Note: the PDK is modified. The flow below ran on IHP SG13G2 with a modified .lib file, in which the cells' delays, pin capacitances and power were randomly rescaled. The results are therefore not those of the original IHP SG13G2. The other PDK files (.lef, .gds, wire RC) are unchanged.

### config.mk
export PLATFORM = ihp-sg13g2
export DESIGN_NAME = alu_sequencer
export DESIGN_NICKNAME = d
export VERILOG_FILES = /design/src/rtl/alu_pkg.sv /design/src/rtl/alu_sequencer.sv
export SDC_FILE = /design/constraint.sdc
export NUM_CORES = 1
export LEC_CHECK = 0
export ABC_AREA = 1
export ABC_CLOCK_PERIOD_IN_PS = 800
export BUFFER_PORTS_ARGS = -buffer_cell sg13g2_buf_2
export CAP_MARGIN = 20
export CORE_ASPECT_RATIO = 2
export CORE_MARGIN = 35
export CORE_UTILIZATION = 40
export DETAILED_ROUTE_END_ITERATION = 16
export GPL_TIMING_DRIVEN = 1
export LIB_FILES = /design/modified/sg13g2_stdcell_typ_1p20V_25C.lib
export PLACE_DENSITY_LB_ADDON = 0.3
export SLEW_MARGIN = 5
export SYNTH_ARGS = -nofsm -noshare
export SYNTH_HDL_FRONTEND = slang
export SYNTH_SLANG_ARGS = --single-unit
### constraint.sdc
create_clock -name clk -period 0.8 [get_ports clk]
set_input_delay 0.2 -clock clk [delete_from_list [all_inputs] [get_ports clk]]
set_output_delay 0.2 -clock clk [all_outputs]
set_load 0.02 [all_outputs]
### src/rtl/alu_pkg.sv
// Shared definitions for the serial-ALU command front-end: op codes, FSM states
// and the helper that packs captured result bytes into a 16-bit response word.
package alu_pkg;

    typedef enum logic [1:0] {
        OP_ADD = 2'b00,
        OP_SUB = 2'b01,
        OP_MUL = 2'b10,
        OP_DIV = 2'b11
    } op_t;

    typedef enum logic [2:0] {
        ST_IDLE   = 3'd0,
        ST_CLR    = 3'd1,
        ST_SEND_M = 3'd2,
        ST_SEND_Q = 3'd3,
        ST_WAIT   = 3'd4,
        ST_CAP1   = 3'd5,
        ST_RESP   = 3'd6
    } state_t;

    // mul and div return two bytes; add and sub return one
    function automatic logic is_two_byte(input op_t op);
        return (op == OP_MUL) || (op == OP_DIV);
    endfunction

    // mul: product high then low; div: remainder then quotient
    function automatic logic [15:0] pack_result(input op_t op,
                                                input logic [7:0] byte0,
                                                input logic [7:0] byte1);
        if (is_two_byte(op)) begin
            return {byte0, byte1};
        end
        return {8'h00, byte0};
    endfunction

endpackage

### src/rtl/alu_sequencer.sv
// Command front-end for the byte-serial ALU: takes one op per cmd handshake,
// clears the ALU, streams M then Q, collects the result and returns it on rsp.
module alu_sequencer
    import alu_pkg::*;
#(
    parameter int TIMEOUT = 64
) (
    input  logic        clk,
    input  logic        rst_b,
    // cmd and rsp use valid/ready: a transfer happens on a rising edge where
    // both are high; the producer holds its payload stable until that edge.
    input  logic        cmd_valid,
    output logic        cmd_ready,
    input  logic [1:0]  cmd_op,
    input  logic [7:0]  cmd_a,
    input  logic [7:0]  cmd_b,
    output logic        rsp_valid,
    input  logic        rsp_ready,
    output logic [15:0] rsp_data,
    output logic        rsp_ovf,
    output logic        rsp_err,
    output logic        alu_rst_b,
    output logic        alu_start,
    output logic [1:0]  alu_s,
    output logic [7:0]  alu_inbus,
    input  logic [7:0]  alu_outbus,
    input  logic        alu_finish,
    input  logic        alu_overflow,
    output state_t      dbg_state
);

    localparam int CNT_W = $clog2(TIMEOUT);
    localparam logic [CNT_W-1:0] CNT_LAST = CNT_W'(TIMEOUT - 1);

    state_t state;
    state_t state_next;

    op_t        op_q;
    op_t        op_next;
    logic [7:0] a_q;
    logic [7:0] b_q;
    logic [7:0] byte0_q;
    logic       ovf_q;
    logic [CNT_W-1:0] cnt;

    logic accept;
    logic timed_out;

    // registered outputs and their next values
    logic        clr_n_q;
    logic        clr_n_d;
    logic        cmd_ready_d;
    logic        alu_start_d;
    logic [1:0]  alu_s_d;
    logic [7:0]  alu_inbus_d;
    logic        rsp_valid_d;
    logic [15:0] rsp_data_d;
    logic        rsp_ovf_d;
    logic        rsp_err_d;

    assign accept    = (state == ST_IDLE) && cmd_valid;
    assign timed_out = (cnt == CNT_LAST);
    assign op_next   = accept ? op_t'(cmd_op) : op_q;
    assign alu_rst_b = rst_b & clr_n_q;
    assign dbg_state = state;

    always_ff @(posedge clk or negedge rst_b) begin
        if (!rst_b) begin
            state <= ST_IDLE;
        end else begin
            state <= state_next;
        end
    end

    always_comb begin
        state_next = state;
        unique case (state)
            ST_IDLE:   if (cmd_valid) state_next = ST_CLR;
            ST_CLR:    state_next = ST_SEND_M;
            ST_SEND_M: state_next = ST_SEND_Q;
            ST_SEND_Q: state_next = ST_WAIT;
            ST_WAIT: begin
                // finish takes priority over a simultaneous timeout
                if (alu_finish) begin
                    state_next = is_two_byte(op_q) ? ST_CAP1 : ST_RESP;
                end else if (timed_out) begin
                    state_next = ST_RESP;
                end
            end
            ST_CAP1:   state_next = ST_RESP;
            ST_RESP:   if (rsp_ready) state_next = ST_IDLE;
            default:   state_next = ST_IDLE;
        endcase
    end

    always_comb begin
        cmd_ready_d = (state_next == ST_IDLE);
        clr_n_d     = (state_next != ST_CLR);
        alu_start_d = (state_next == ST_SEND_M);
        rsp_valid_d = (state_next == ST_RESP);
        alu_s_d     = 2'b00;
        if ((state_next == ST_CLR) || (state_next == ST_SEND_M) ||
            (state_next == ST_SEND_Q) || (state_next == ST_WAIT) ||
            (state_next == ST_CAP1)) begin
            alu_s_d = op_next;
        end
        alu_inbus_d = 8'h00;
        if (state_next == ST_SEND_M) begin
            alu_inbus_d = a_q;
        end else if (state_next == ST_SEND_Q) begin
            alu_inbus_d = b_q;
        end
        rsp_data_d = rsp_data;
        rsp_ovf_d  = rsp_ovf;
        rsp_err_d  = rsp_err;
        if (state == ST_WAIT) begin
            if (alu_finish) begin
                if (!is_two_byte(op_q)) begin
                    rsp_data_d = pack_result(op_q, alu_outbus, 8'h00);
                    rsp_ovf_d  = alu_overflow;
                    rsp_err_d  = 1'b0;
                end
            end else if (timed_out) begin
                rsp_data_d = 16'h0000;
                rsp_ovf_d  = 1'b0;
                rsp_err_d  = 1'b1;
            end
        end else if (state == ST_CAP1) begin
            rsp_data_d = pack_result(op_q, byte0_q, alu_outbus);
            rsp_ovf_d  = ovf_q;
            rsp_err_d  = 1'b0;
        end
    end

    always_ff @(posedge clk or negedge rst_b) begin
        if (!rst_b) begin
            cmd_ready <= 1'b1;
            clr_n_q   <= 1'b1;
            alu_start <= 1'b0;
            alu_s     <= 2'b00;
            alu_inbus <= 8'h00;
            rsp_valid <= 1'b0;
            rsp_data  <= 16'h0000;
            rsp_ovf   <= 1'b0;
            rsp_err   <= 1'b0;
        end else begin
            cmd_ready <= cmd_ready_d;
            clr_n_q   <= clr_n_d;
            alu_start <= alu_start_d;
            alu_s     <= alu_s_d;
            alu_inbus <= alu_inbus_d;
            rsp_valid <= rsp_valid_d;
            rsp_data  <= rsp_data_d;
            rsp_ovf   <= rsp_ovf_d;
            rsp_err   <= rsp_err_d;
        end
    end

    always_ff @(posedge clk or negedge rst_b) begin
        if (!rst_b) begin
            op_q    <= OP_ADD;
            a_q     <= 8'h00;
            b_q     <= 8'h00;
            byte0_q <= 8'h00;
            ovf_q   <= 1'b0;
            cnt     <= '0;
        end else begin
            if (accept) begin
                op_q <= op_t'(cmd_op);
                a_q  <= cmd_a;
                b_q  <= cmd_b;
            end
            if ((state == ST_WAIT) && alu_finish) begin
                byte0_q <= alu_outbus;
                ovf_q   <= alu_overflow;
            end
            // saturating wait counter
            if (state == ST_SEND_Q) begin
                cnt <= '0;
            end else if ((state == ST_WAIT) && (cnt != '1)) begin
                cnt <= cnt + 1'b1;
            end
        end
    end

endmodule

### ihp-sg13g2_excerpts/config.mk
# Some lines of ihp-sg13g2/config.mk
# A value set with ?= is a default, which the design's own settings replace.
export DONT_USE_CELLS += \
sg13g2_lgcp_1 \
sg13g2_sighold \
sg13g2_slgcp_1 \
sg13g2_dfrbp_2
export IO_PLACER_V ?= Metal2
export IO_PLACER_H ?= Metal3
export MIN_ROUTING_LAYER    ?= Metal2
export MAX_ROUTING_LAYER    ?= Metal5
### ihp-sg13g2_excerpts/tech.lef
# Some lines of ihp-sg13g2/lef/sg13g2_tech.lef
LAYER Metal2
  TYPE ROUTING ;
  DIRECTION VERTICAL ;
  PITCH 0.48 ;
  WIDTH 0.20 ;
END Metal2
LAYER Metal3
  TYPE ROUTING ;
  DIRECTION HORIZONTAL ;
  PITCH 0.42 ;
  WIDTH 0.20 ;
END Metal3
LAYER Metal4
  TYPE ROUTING ;
  DIRECTION VERTICAL ;
  PITCH 0.48 ;
  WIDTH 0.20 ;
END Metal4
LAYER Metal5
  TYPE ROUTING ;
  DIRECTION HORIZONTAL ;
  PITCH 0.42 ;
  WIDTH 0.20 ;
END Metal5
# Some lines of ihp-sg13g2/lef/sg13g2_stdcell.lef
SITE CoreSite
  CLASS CORE ;
  SIZE 0.48 BY 3.78 ;
END CoreSite
### ihp-sg13g2_excerpts/setRC.tcl
# Some lines of ihp-sg13g2/setRC.tcl
# Resistance in kohm and capacitance in pF, per um of wire. Final timing uses extracted values instead.
set_layer_rc -layer Metal2 -resistance 2.53519E-03 -capacitance 1.69121E-04
set_layer_rc -layer Metal3 -resistance 1.54329E-03 -capacitance 1.82832E-04
set_layer_rc -layer Metal4 -resistance 6.31424E-04 -capacitance 1.66454E-04
set_layer_rc -layer Metal5 -resistance 6.84051E-04 -capacitance 8.57431E-05
set_wire_rc -signal -resistance 2.07259E-03 -capacitance 1.73072E-04
set_wire_rc -clock -resistance 2.48603E-03 -capacitance 1.44812E-04
### ihp-sg13g2_excerpts/modified/cells.lib
/* modified .lib: these are not the original PDK's values */
/* Excerpt of the modified library that the flow read. It holds, for a selection of cell families,
   the type with the most instances after synthesis. Some cells of the worst setup path after layout
   are included. Some of that path's arcs have their delay table, with only the index points near
   the path's slews and loads. Further tables are examples, with their first few index points only.
   Everything else is left out. */
/* /design/modified/sg13g2_stdcell_typ_1p20V_25C.lib (modified) */
library (sg13g2_stdcell_typ_1p20V_25C) {
  delay_model : table_lookup;
  capacitive_load_unit (1,pf);
  leakage_power_unit : "1pW";
  time_unit : "1ns";
  voltage_unit : "1V";
  input_threshold_pct_fall : 50;
  input_threshold_pct_rise : 50;
  nom_voltage : 1.2;
  output_threshold_pct_fall : 50;
  output_threshold_pct_rise : 50;
  slew_lower_threshold_pct_fall : 20;
  slew_lower_threshold_pct_rise : 20;
  slew_upper_threshold_pct_fall : 80;
  slew_upper_threshold_pct_rise : 80;
  power_lut_template (POWER_7x7ds1) {
    variable_1 : input_transition_time;
    variable_2 : total_output_net_capacitance;
  }
  lu_table_template (TIMING_DELAY_7x7ds1) {
    variable_1 : input_net_transition;
    variable_2 : total_output_net_capacitance;
  }
  power_lut_template (passive_POWER_7x1ds1) {
    variable_1 : input_transition_time;
  }
  cell (sg13g2_a21oi_1) {
    area : 9.072;
    cell_leakage_power : 75.5548;
    pin (Y) {
      direction : "output";
      function : "!((A1*A2)+B1)";
      timing () {
        related_pin : "A1";
        timing_sense : negative_unate;
        timing_type : combinational;
        cell_rise (TIMING_DELAY_7x7ds1) {
          index_1 ("0.0186, 0.0966");
          index_2 ("0.001, 0.0234, 0.039");
          values ( \
            "0.0253315, 0.0964996, 0.145117", \
            "0.0392298, 0.114027, 0.162874" \
          );
        }
      }
    }
    pin (A1) {
      direction : "input";
      capacitance : 0.00370712;
      rise_capacitance : 0.00367268;
      fall_capacitance : 0.00374156;
    }
    pin (A2) {
      direction : "input";
      capacitance : 0.00375087;
      rise_capacitance : 0.00380786;
      fall_capacitance : 0.00369389;
    }
    pin (B1) {
      direction : "input";
      capacitance : 0.0035403;
      rise_capacitance : 0.00362702;
      fall_capacitance : 0.00345358;
    }
  }
  cell (sg13g2_and2_1) {
    area : 9.072;
    cell_leakage_power : 155.499;
    pin (X) {
      direction : "output";
      function : "(A*B)";
      timing () {
        related_pin : "A";
        timing_sense : positive_unate;
        timing_type : combinational;
        cell_rise (TIMING_DELAY_7x7ds1) {
          index_1 ("0.0186, 0.0966, 0.174");
          index_2 ("0.001, 0.0234");
          values ( \
            "0.0470712, 0.0959082", \
            "0.0699259, 0.119454", \
            "0.0849238, 0.135038" \
          );
        }
      }
    }
    pin (A) {
      direction : "input";
      capacitance : 0.00320363;
      rise_capacitance : 0.00320591;
      fall_capacitance : 0.00320133;
    }
    pin (B) {
      direction : "input";
      capacitance : 0.00319551;
      rise_capacitance : 0.00326277;
      fall_capacitance : 0.00312825;
    }
  }
  cell (sg13g2_buf_8) {
    area : 23.5872;
    cell_leakage_power : 443.322;
    pin (X) {
      direction : "output";
      function : "A";
      timing () {
        related_pin : "A";
        timing_sense : positive_unate;
        timing_type : combinational;
        cell_rise (TIMING_DELAY_7x7ds1) {
          index_1 ("0.0186, 0.0966");
          index_2 ("0.001, 0.1872");
          values ( \
            "0.0508421, 0.117127", \
            "0.0852474, 0.152602" \
          );
        }
      }
    }
    pin (A) {
      direction : "input";
      capacitance : 0.0093367;
      rise_capacitance : 0.00949265;
      fall_capacitance : 0.00918076;
    }
  }
  cell (sg13g2_dfrbpq_1) {
    area : 48.9888;
    cell_leakage_power : 331.835;
    pin (Q) {
      direction : "output";
      function : "IQ";
      timing () {
        related_pin : "CLK";
        timing_sense : non_unate;
        timing_type : rising_edge;
        cell_rise (TIMING_DELAY_7x7ds1) {
          index_1 ("0.0186, 0.0966, 0.174");
          index_2 ("0.001, 0.0234");
          values ( \
            "0.109418, 0.155089", \
            "0.135718, 0.181791", \
            "0.153686, 0.199675" \
          );
        }
      }
    }
    pin (CLK) {
      direction : "input";
      capacitance : 0.0026312;
      rise_capacitance : 0.00282088;
      fall_capacitance : 0.00240989;
      internal_power () {
        rise_power (passive_POWER_7x1ds1) {
          index_1 ("0.0186, 0.0966, 0.174");
          values ( \
            "0.0134771, 0.0130058, 0.013038" \
          );
        }
      }
    }
    pin (D) {
      direction : "input";
      capacitance : 0.00134864;
      rise_capacitance : 0.00133905;
      fall_capacitance : 0.00135823;
    }
    pin (RESET_B) {
      direction : "input";
      capacitance : 0.00483233;
      rise_capacitance : 0.00484176;
      fall_capacitance : 0.00482446;
    }
    ff (IQ,IQN) {
      clear : "RESET_B'";
      clocked_on : "CLK";
      next_state : "D";
    }
  }
  cell (sg13g2_inv_1) {
    area : 5.4432;
    cell_leakage_power : 64.8933;
    pin (Y) {
      direction : "output";
      function : "!(A)";
      timing () {
        related_pin : "A";
        timing_sense : negative_unate;
        timing_type : combinational;
        cell_rise (TIMING_DELAY_7x7ds1) {
          index_1 ("0.0186, 0.0966");
          index_2 ("0.001, 0.0234, 0.039");
          values ( \
            "0.0191252, 0.0789541, 0.119167", \
            "0.0370451, 0.118462, 0.160278" \
          );
        }
      }
    }
    pin (A) {
      direction : "input";
      capacitance : 0.00338359;
      rise_capacitance : 0.00344466;
      fall_capacitance : 0.00332254;
    }
  }
  cell (sg13g2_mux2_1) {
    area : 18.144;
    cell_leakage_power : 293.143;
    pin (X) {
      direction : "output";
      function : "(!S*A0)+(S*A1)";
      timing () {
        related_pin : "A0";
        timing_sense : positive_unate;
        timing_type : combinational;
        cell_rise (TIMING_DELAY_7x7ds1) {
          index_1 ("0.0186, 0.0966");
          index_2 ("0.001, 0.0234");
          values ( \
            "0.0404365, 0.076582", \
            "0.0586134, 0.0949291" \
          );
        }
      }
    }
    pin (A0) {
      direction : "input";
      capacitance : 0.00358691;
      rise_capacitance : 0.00364168;
      fall_capacitance : 0.00353212;
    }
    pin (A1) {
      direction : "input";
      capacitance : 0.00372115;
      rise_capacitance : 0.0037757;
      fall_capacitance : 0.00366659;
    }
    pin (S) {
      direction : "input";
      capacitance : 0.0065149;
      rise_capacitance : 0.0065746;
      fall_capacitance : 0.0064552;
    }
  }
  cell (sg13g2_nand2_1) {
    area : 7.2576;
    cell_leakage_power : 90.9951;
    pin (Y) {
      direction : "output";
      function : "!(A*B)";
      timing () {
        related_pin : "A";
        timing_sense : negative_unate;
        timing_type : combinational;
        cell_rise (TIMING_DELAY_7x7ds1) {
          index_1 ("0.0186, 0.0966");
          index_2 ("0.001, 0.0234, 0.039");
          values ( \
            "0.0143123, 0.054722, 0.0819605", \
            "0.0275345, 0.0815932, 0.109803" \
          );
        }
      }
      internal_power () {
        related_pin : "B";
        rise_power (POWER_7x7ds1) {
          index_1 ("0.0186, 0.0966");
          index_2 ("0.001, 0.0234, 0.039");
          values ( \
            "0.00184142, 0.0019807, 0.0019574", \
            "0.00169741, 0.0018522, 0.0018571" \
          );
        }
      }
    }
    pin (A) {
      direction : "input";
      capacitance : 0.00294365;
      rise_capacitance : 0.00298619;
      fall_capacitance : 0.0029011;
    }
    pin (B) {
      direction : "input";
      capacitance : 0.00303768;
      rise_capacitance : 0.00315795;
      fall_capacitance : 0.0029174;
    }
  }
  cell (sg13g2_nor2_1) {
    area : 7.2576;
    cell_leakage_power : 90.3866;
    pin (Y) {
      direction : "output";
      function : "!(A+B)";
      timing () {
        related_pin : "A";
        timing_sense : negative_unate;
        timing_type : combinational;
        cell_rise (TIMING_DELAY_7x7ds1) {
          index_1 ("0.0186, 0.0966");
          index_2 ("0.001, 0.0234, 0.039");
          values ( \
            "0.0230713, 0.0951044, 0.144483", \
            "0.0360858, 0.112222, 0.161767" \
          );
        }
      }
      internal_power () {
        related_pin : "B";
        rise_power (POWER_7x7ds1) {
          index_1 ("0.0186, 0.0966");
          index_2 ("0.001, 0.0234");
          values ( \
            "0.00221144, 0.00262507", \
            "0.00212886, 0.0023743" \
          );
        }
      }
    }
    pin (A) {
      direction : "input";
      capacitance : 0.00307109;
      rise_capacitance : 0.0030423;
      fall_capacitance : 0.00309987;
    }
    pin (B) {
      direction : "input";
      capacitance : 0.00294825;
      rise_capacitance : 0.0030227;
      fall_capacitance : 0.00287379;
    }
  }
  cell (sg13g2_o21ai_1) {
    area : 9.072;
    cell_leakage_power : 98.7792;
    pin (Y) {
      direction : "output";
      function : "!((A1+A2)*B1)";
      timing () {
        related_pin : "A1";
        timing_sense : negative_unate;
        timing_type : combinational;
        cell_rise (TIMING_DELAY_7x7ds1) {
          index_1 ("0.0186, 0.0966");
          index_2 ("0.001, 0.0234, 0.039");
          values ( \
            "0.051468, 0.172193, 0.254858", \
            "0.0734182, 0.197145, 0.280027" \
          );
        }
      }
    }
    pin (A1) {
      direction : "input";
      capacitance : 0.00310183;
      rise_capacitance : 0.00318705;
      fall_capacitance : 0.00301661;
    }
    pin (A2) {
      direction : "input";
      capacitance : 0.00307335;
      rise_capacitance : 0.00324534;
      fall_capacitance : 0.00290137;
    }
    pin (B1) {
      direction : "input";
      capacitance : 0.00295286;
      rise_capacitance : 0.00303565;
      fall_capacitance : 0.00287007;
    }
  }
  cell (sg13g2_or2_1) {
    area : 9.072;
    cell_leakage_power : 121.789;
    pin (X) {
      direction : "output";
      function : "(A+B)";
      timing () {
        related_pin : "A";
        timing_sense : positive_unate;
        timing_type : combinational;
        cell_rise (TIMING_DELAY_7x7ds1) {
          index_1 ("0.0186, 0.0966, 0.174");
          index_2 ("0.001, 0.0234, 0.039");
          values ( \
            "0.0394567, 0.0856387, 0.116042", \
            "0.0654713, 0.11202, 0.14246", \
            "0.0822479, 0.129405, 0.159816" \
          );
        }
      }
    }
    pin (A) {
      direction : "input";
      capacitance : 0.00281437;
      rise_capacitance : 0.0028036;
      fall_capacitance : 0.00282514;
    }
    pin (B) {
      direction : "input";
      capacitance : 0.00261872;
      rise_capacitance : 0.00267781;
      fall_capacitance : 0.00255961;
    }
  }
}
The following results are with the modified .lib, not the original.
# == Word-level counts from Yosys, hierarchy flattened ==
# Cells that the tools add are included.
# totals
ff_bits,68
in_bits,32
output_inout_bits,35
wordCells,85
# op_classes
addsub,1
eq_ne,19
n_mux,35
bitwise_logic,1
reduce_logical,13
# op_table
cell,n
$mux 16,8
$pmux 3 s7,1
$eq 3x3->1 const B,6
$mux 8,2
$mux 1,15
$eq 3x2->1 const B,4
$mux 3,4
$mux 6,2
$add 6x1->6 const B,1
$eq 3x1->1 const B,2
$eq 6x6->1 const B,1
$logic_not 3->1,2
$mux 2,3
$ne 3x3->1 const B,2
$ne 6x6->1 const B,1
$logic_or 1x1->1,5
$eq 2x2->1 const B,2
$reduce_bool 2->1,2
$logic_and 1x1->1,3
$ne 3x1->1 const B,1
$reduce_and 3->1,1
$and 1x1->1,1

# == Depth between registers and ports, before layout ==
# depth
ltp_word,11
ltp_mapped,10
depth_no_buf,8

# == Worst setup path before layout ==
# Ideal clock, no wire load.
# synth_path
path_type,reg2reg
start,register state[2] (netlist: dbg_state[2])
end,register rsp_err
setup_time_ns,0.080
arrival_ns,0.642
t_required_ns,0.720
setup_slack_ns,0.079
stages_incl_launch_ff,11
path_buffers,2
synth_period_minus_slack_ns,0.721
path_cell_list,dfrbpq_1 inv_2 nor3_2 nand2_2 nor2_2 nor2b_1 nor2b_1 buf_8 buf_8 nor2_1 nor2_1
# synth_between
elab_chain_len,3
word_cells_on_any_way,7
classes_between,eq/ne (4); mux (1); reduce/logical (2)
# synth_lines
element,line,rtl
from (decl),alu_sequencer.sv:35,state_t state;
from (signal assigned),alu_sequencer.sv:71,state <= state_next;
"$eq 3x3->1, on equally long branches","alu_sequencer.sv:116, alu_sequencer.sv:128",
$ne 3x3->1 (no line) or $reduce_bool 2->1 (tied branches),--,
$reduce_and 3->1 (no line),--,
to (signal assigned),alu_sequencer.sv:155,rsp_err <= rsp_err_d;
to (decl),alu_sequencer.sv:21,"output logic rsp_err,"
# Several ways; a longest one is shown, not always the timed one.
# A chain may end at the register's enable or synchronous reset.

# == Worst setup path in the final report ==
# layout_path
start,register state[2] (netlist: dbg_state[2])
end,output dbg_state[2]
# layout_lines
element,line,rtl
to (decl),alu_sequencer.sv:29,output state_t dbg_state
# No word-level cell between the ends.

# == Use of the excerpt's cells after synthesis ==
# synth_cell_usage
cell_type,n,area_um2
dfrbpq_1,68,3331.2
nor2_1,42,304.8
nand2_1,40,290.3
a21oi_1,27,244.9
inv_1,26,141.5
mux2_1,14,254.0
o21ai_1,8,72.6
buf_8,3,70.8
and2_1,1,9.1
or2_1,1,9.1
other types (14),51,505.9
total,281,5234.2

# == Cell delays on the worst setup path of the routed design ==
# Loads are pin plus wire capacitance. Wire resistance can move a delay away from a plain table lookup.
# layout_path_start
path_type,reg2out
launch_clock_arrival_ns,0.2698
# layout_arcs
cell_type,pins,edges,wire_delay_in_ns,input_slew_ns,output_load_pF,arc_delay_ns
dfrbpq_1,CLK -> Q,rise -> rise,0.0000,0.0237,0.0203,0.1505
buf_8,A -> X,rise -> rise,0.0001,0.0629,0.0210,0.0775
buf_8,A -> X,rise -> rise,0.0002,0.0233,0.0254,0.0614
# layout_capture
arrival_ns,0.5601
t_required_ns,0.6000
setup_slack_ns,0.0399

The following results are with the modified .lib, not the original.
==> flow_summary.ini <==
[outcome]
status = finished with violations
failed_checks = fanout limit

[clocking]
numCtsBuffers = 17
cts_tree = built
cts_max_level = 4
cts_setup_buffers = 0
clk_path_buf_depth = 2
cts_sinks = 68
path_clk_slew_ns = 0.02
clk_latency_ns = 0.28
hold_buffers = 0
ctsRootBufferMaster = buf_8

[floorplan]
nWellTaps = 0
die_h_um = 232
ioPinCount = 67
coreArea_mm2 = 0.0128
rows = 42
fp.dieW_um = 151
dieArea_mm2 = 0.0350
start_util = 0.409

[critical_path]
path_class = flip-flop to output pin
reg2reg_slack_ns = 0.07
cp_max_fo = 3
crit_chain = buf_8, buf_8
cpMaxStageDelayCell = dfrbpq_1
cp_slowest_stage_delay_ns = 0.15
critPathMostFrequentCell = buf_8
crit_arrival_ns = 0.56
crit_path_end_kind = output pin
r2r_cells = 7
r2r-end = rsp_data[3]
rr_startpoint = dbg_state[2]
crit_path_start_kind = flip-flop
worst_ep_required_time_ns = 0.60

[detailed_routing]
drt.antenna.violating_nets = 0
vias = 2184
drt_iter0_drc = 87
drtPass1Iterations = 4
vias_per_cell = 5.38
wire_per_inst_um = 26.6
drt-total-wl_um = 10800
drc = 0

[synthesis]
synth_area_leader_cell = dfrbpq_1
syn_area_mm2 = 0.00523
ys_top_cells_by_count = 68 x dfrbpq_1, 42 x nor2_1, 40 x nand2_1
synth_comb_area_leader = simple AND/OR/NAND/NOR gates
synth-xor-area-share = 0
muxShareOfSynthArea = 0.0485
netlist_instances = 281
synth_simple_gate_area_share = 0.181
ys_seq_elements = 68
synth_area_leaders = dfrbpq_1 64%, nor2_1 5.8%, nand2_1 5.5%, mux2_1 4.9%, a21oi_1 4.7%
synth_compound_area_frac = 0.0817
seq_area_frac_synth = 0.636
yosys_warnings = 1
ys.flop_type = dfrbpq_1
synth.distinct_cells = 24
synth.top_cell.area_share = 0.636
synth.most_common_cell = dfrbpq_1
syn_area_per_cell_um2 = 18.6
syn-num-nets = 313

[timing]
skew_ns = 0.00732
slew_headroom = 0.926
max_freq_mhz = 1320
worst_pin_slew_ns = 0.185
fin_crit_ns = 0.760
period_share = 0.950
worst_slack_ns = 0.0399
rsz0062_at_grt = false
setup_tns_ns = 0
slew_violations = 0
setup_viol = 0
drv_fanout = 1
whs_ns = 0.0415
hold_viol = 0

[min_path]
hold_path_end = b_q[7]
worstHoldStart = cmd_b[7]
hold_path_class = primary input to flip-flop
hold_depth = 3

[layout]
layout.nets = 428
design_area_mm2 = 0.00706
syn_to_final_growth_pct = 34.8
diodes = 0
drive_above_1_share = 0.308

[grt]
grt_max_degree = 17
antenna_found_initial = 0
grt_pass1_wl_um = 16400
grt.overflow.total = 0
grt_pass1_vias = 2258
track_usage = 0.0450

[power]
leakage_nw = 293
power_per_cell_area_mw_per_mm2 = 2320
switching_power_mw = 3.76
p_total_mw = 16.3
internal_power_mw = 12.6
switching_share = 0.230
p_comb_frac = 0.219
ir_drop_uv = 29100
power_frac_clock = 0.252
p_seq_frac = 0.529

[placed_design]
placement.cell_area_mm2 = 0.00611
io_buffers = 66
gp_congestion = 0.528
post-place-ws_ns = 0.00212
hpwl_um = 8610

[flow_run]
maxCapViolations = 0
-- power groups by stage --
stage	sequential (mW)	combinational (mW)	clock (mW)
after floorplan	8.96	1.83	0
after global placement	8.63	3.42	0
after detailed placement	8.65	3.48	0
after CTS	8.64	3.64	4.19
after global routing	8.76	4.00	4.35
final	8.64	3.58	4.12
-- cells in the final DEF, fill, tap and decap left out, drive strengths merged --
cell type,synthesis,final
or2,1,1
nand2b,3,3
nor2,44,44
a21o,1,1
nor4,1,1
nor2b,14,14
o21ai,8,8
a21oi,27,27
dfrbpq,68,68
mux2,14,14
nand2,42,42
a22oi,9,9
nand3,5,5
buf,8,133
inv,27,27
and2,1,1
nor3,8,8
-- layout make-up --
type / count / area, µm²
Clock buffer: 29 / 858
Fill cell: 713 / 5740
Inverter: 27 / 149
Multi-Input combinational cell: 178 / 1640
Sequential cell: 68 / 3330
Timing Repair Buffer: 104 / 1080
-- how the worst max path moves through the flow --
| stage | cells after the start | to | startpoint | slack (ns) |
|---|---|---|---|---|
| 2_1_floorplan | 10 | rsp_err | dbg_state[2] | 0.08 |
| 3_3_place_gp | 5 | byte0_q[7] | alu_finish | 0.03 |
| 3_5_place_dp | 8 | rsp_data[6] | alu_finish | 0.002 |
| 4_1_cts | 2 | dbg_state[2] | dbg_state[2] | 0.002 |
| 5_1_grt | 2 | dbg_state[2] | dbg_state[2] | 0.0005 |
| 6_report | 2 | dbg_state[2] | dbg_state[2] | 0.04 |
-- critical path: cells and delay by family, from the launching register on --
kind,cells,cell delay (ns)
flops,1,0.15
buf+inv,2,0.14
-- layer usage --
layer	GRT usage	wire length, µm	vias to the layer above
Metal5	0	0	-
Metal4	0	119	0
Metal3	0.0727	4820	28
Metal2	0.110	5850	937
Metal1	-	-	1219
-- state kept, by name (all words and copies together), names as in the netlist, 2 cells and up --
register   count
alu_inbus      8
dbg_state      3
op_q           2
byte0_q        8
b_q            8
rsp_data      16
a_q            8
cnt            6
alu_s          2
-- through the flow --
stage,util,cells
after floorplan,-,281
after global placement,0.477,377
after detailed placement,0.477,377
after CTS,0.549,406
after global routing,0.551,406
final,0.551,406
-- cells by family (layout without fill, tap and decap cells) --
| logic type | after synthesis | count (layout) |
|---|---|---|
| and+or+nand+nor | 119 | 119 |
| buffers and inverters | 35 | 160 |
| muxes | 14 | 14 |
| AOI/OAI and AO/OA | 45 | 45 |
| DFF | 68 | 68 |
-- timing repair --
action / CTS / global route
pin swaps: 0 / 0
gates resized for setup: 6 / 5
setup endpoints to repair: 3 / 8
No activity file was read; power rests on OpenSTA's default activity.
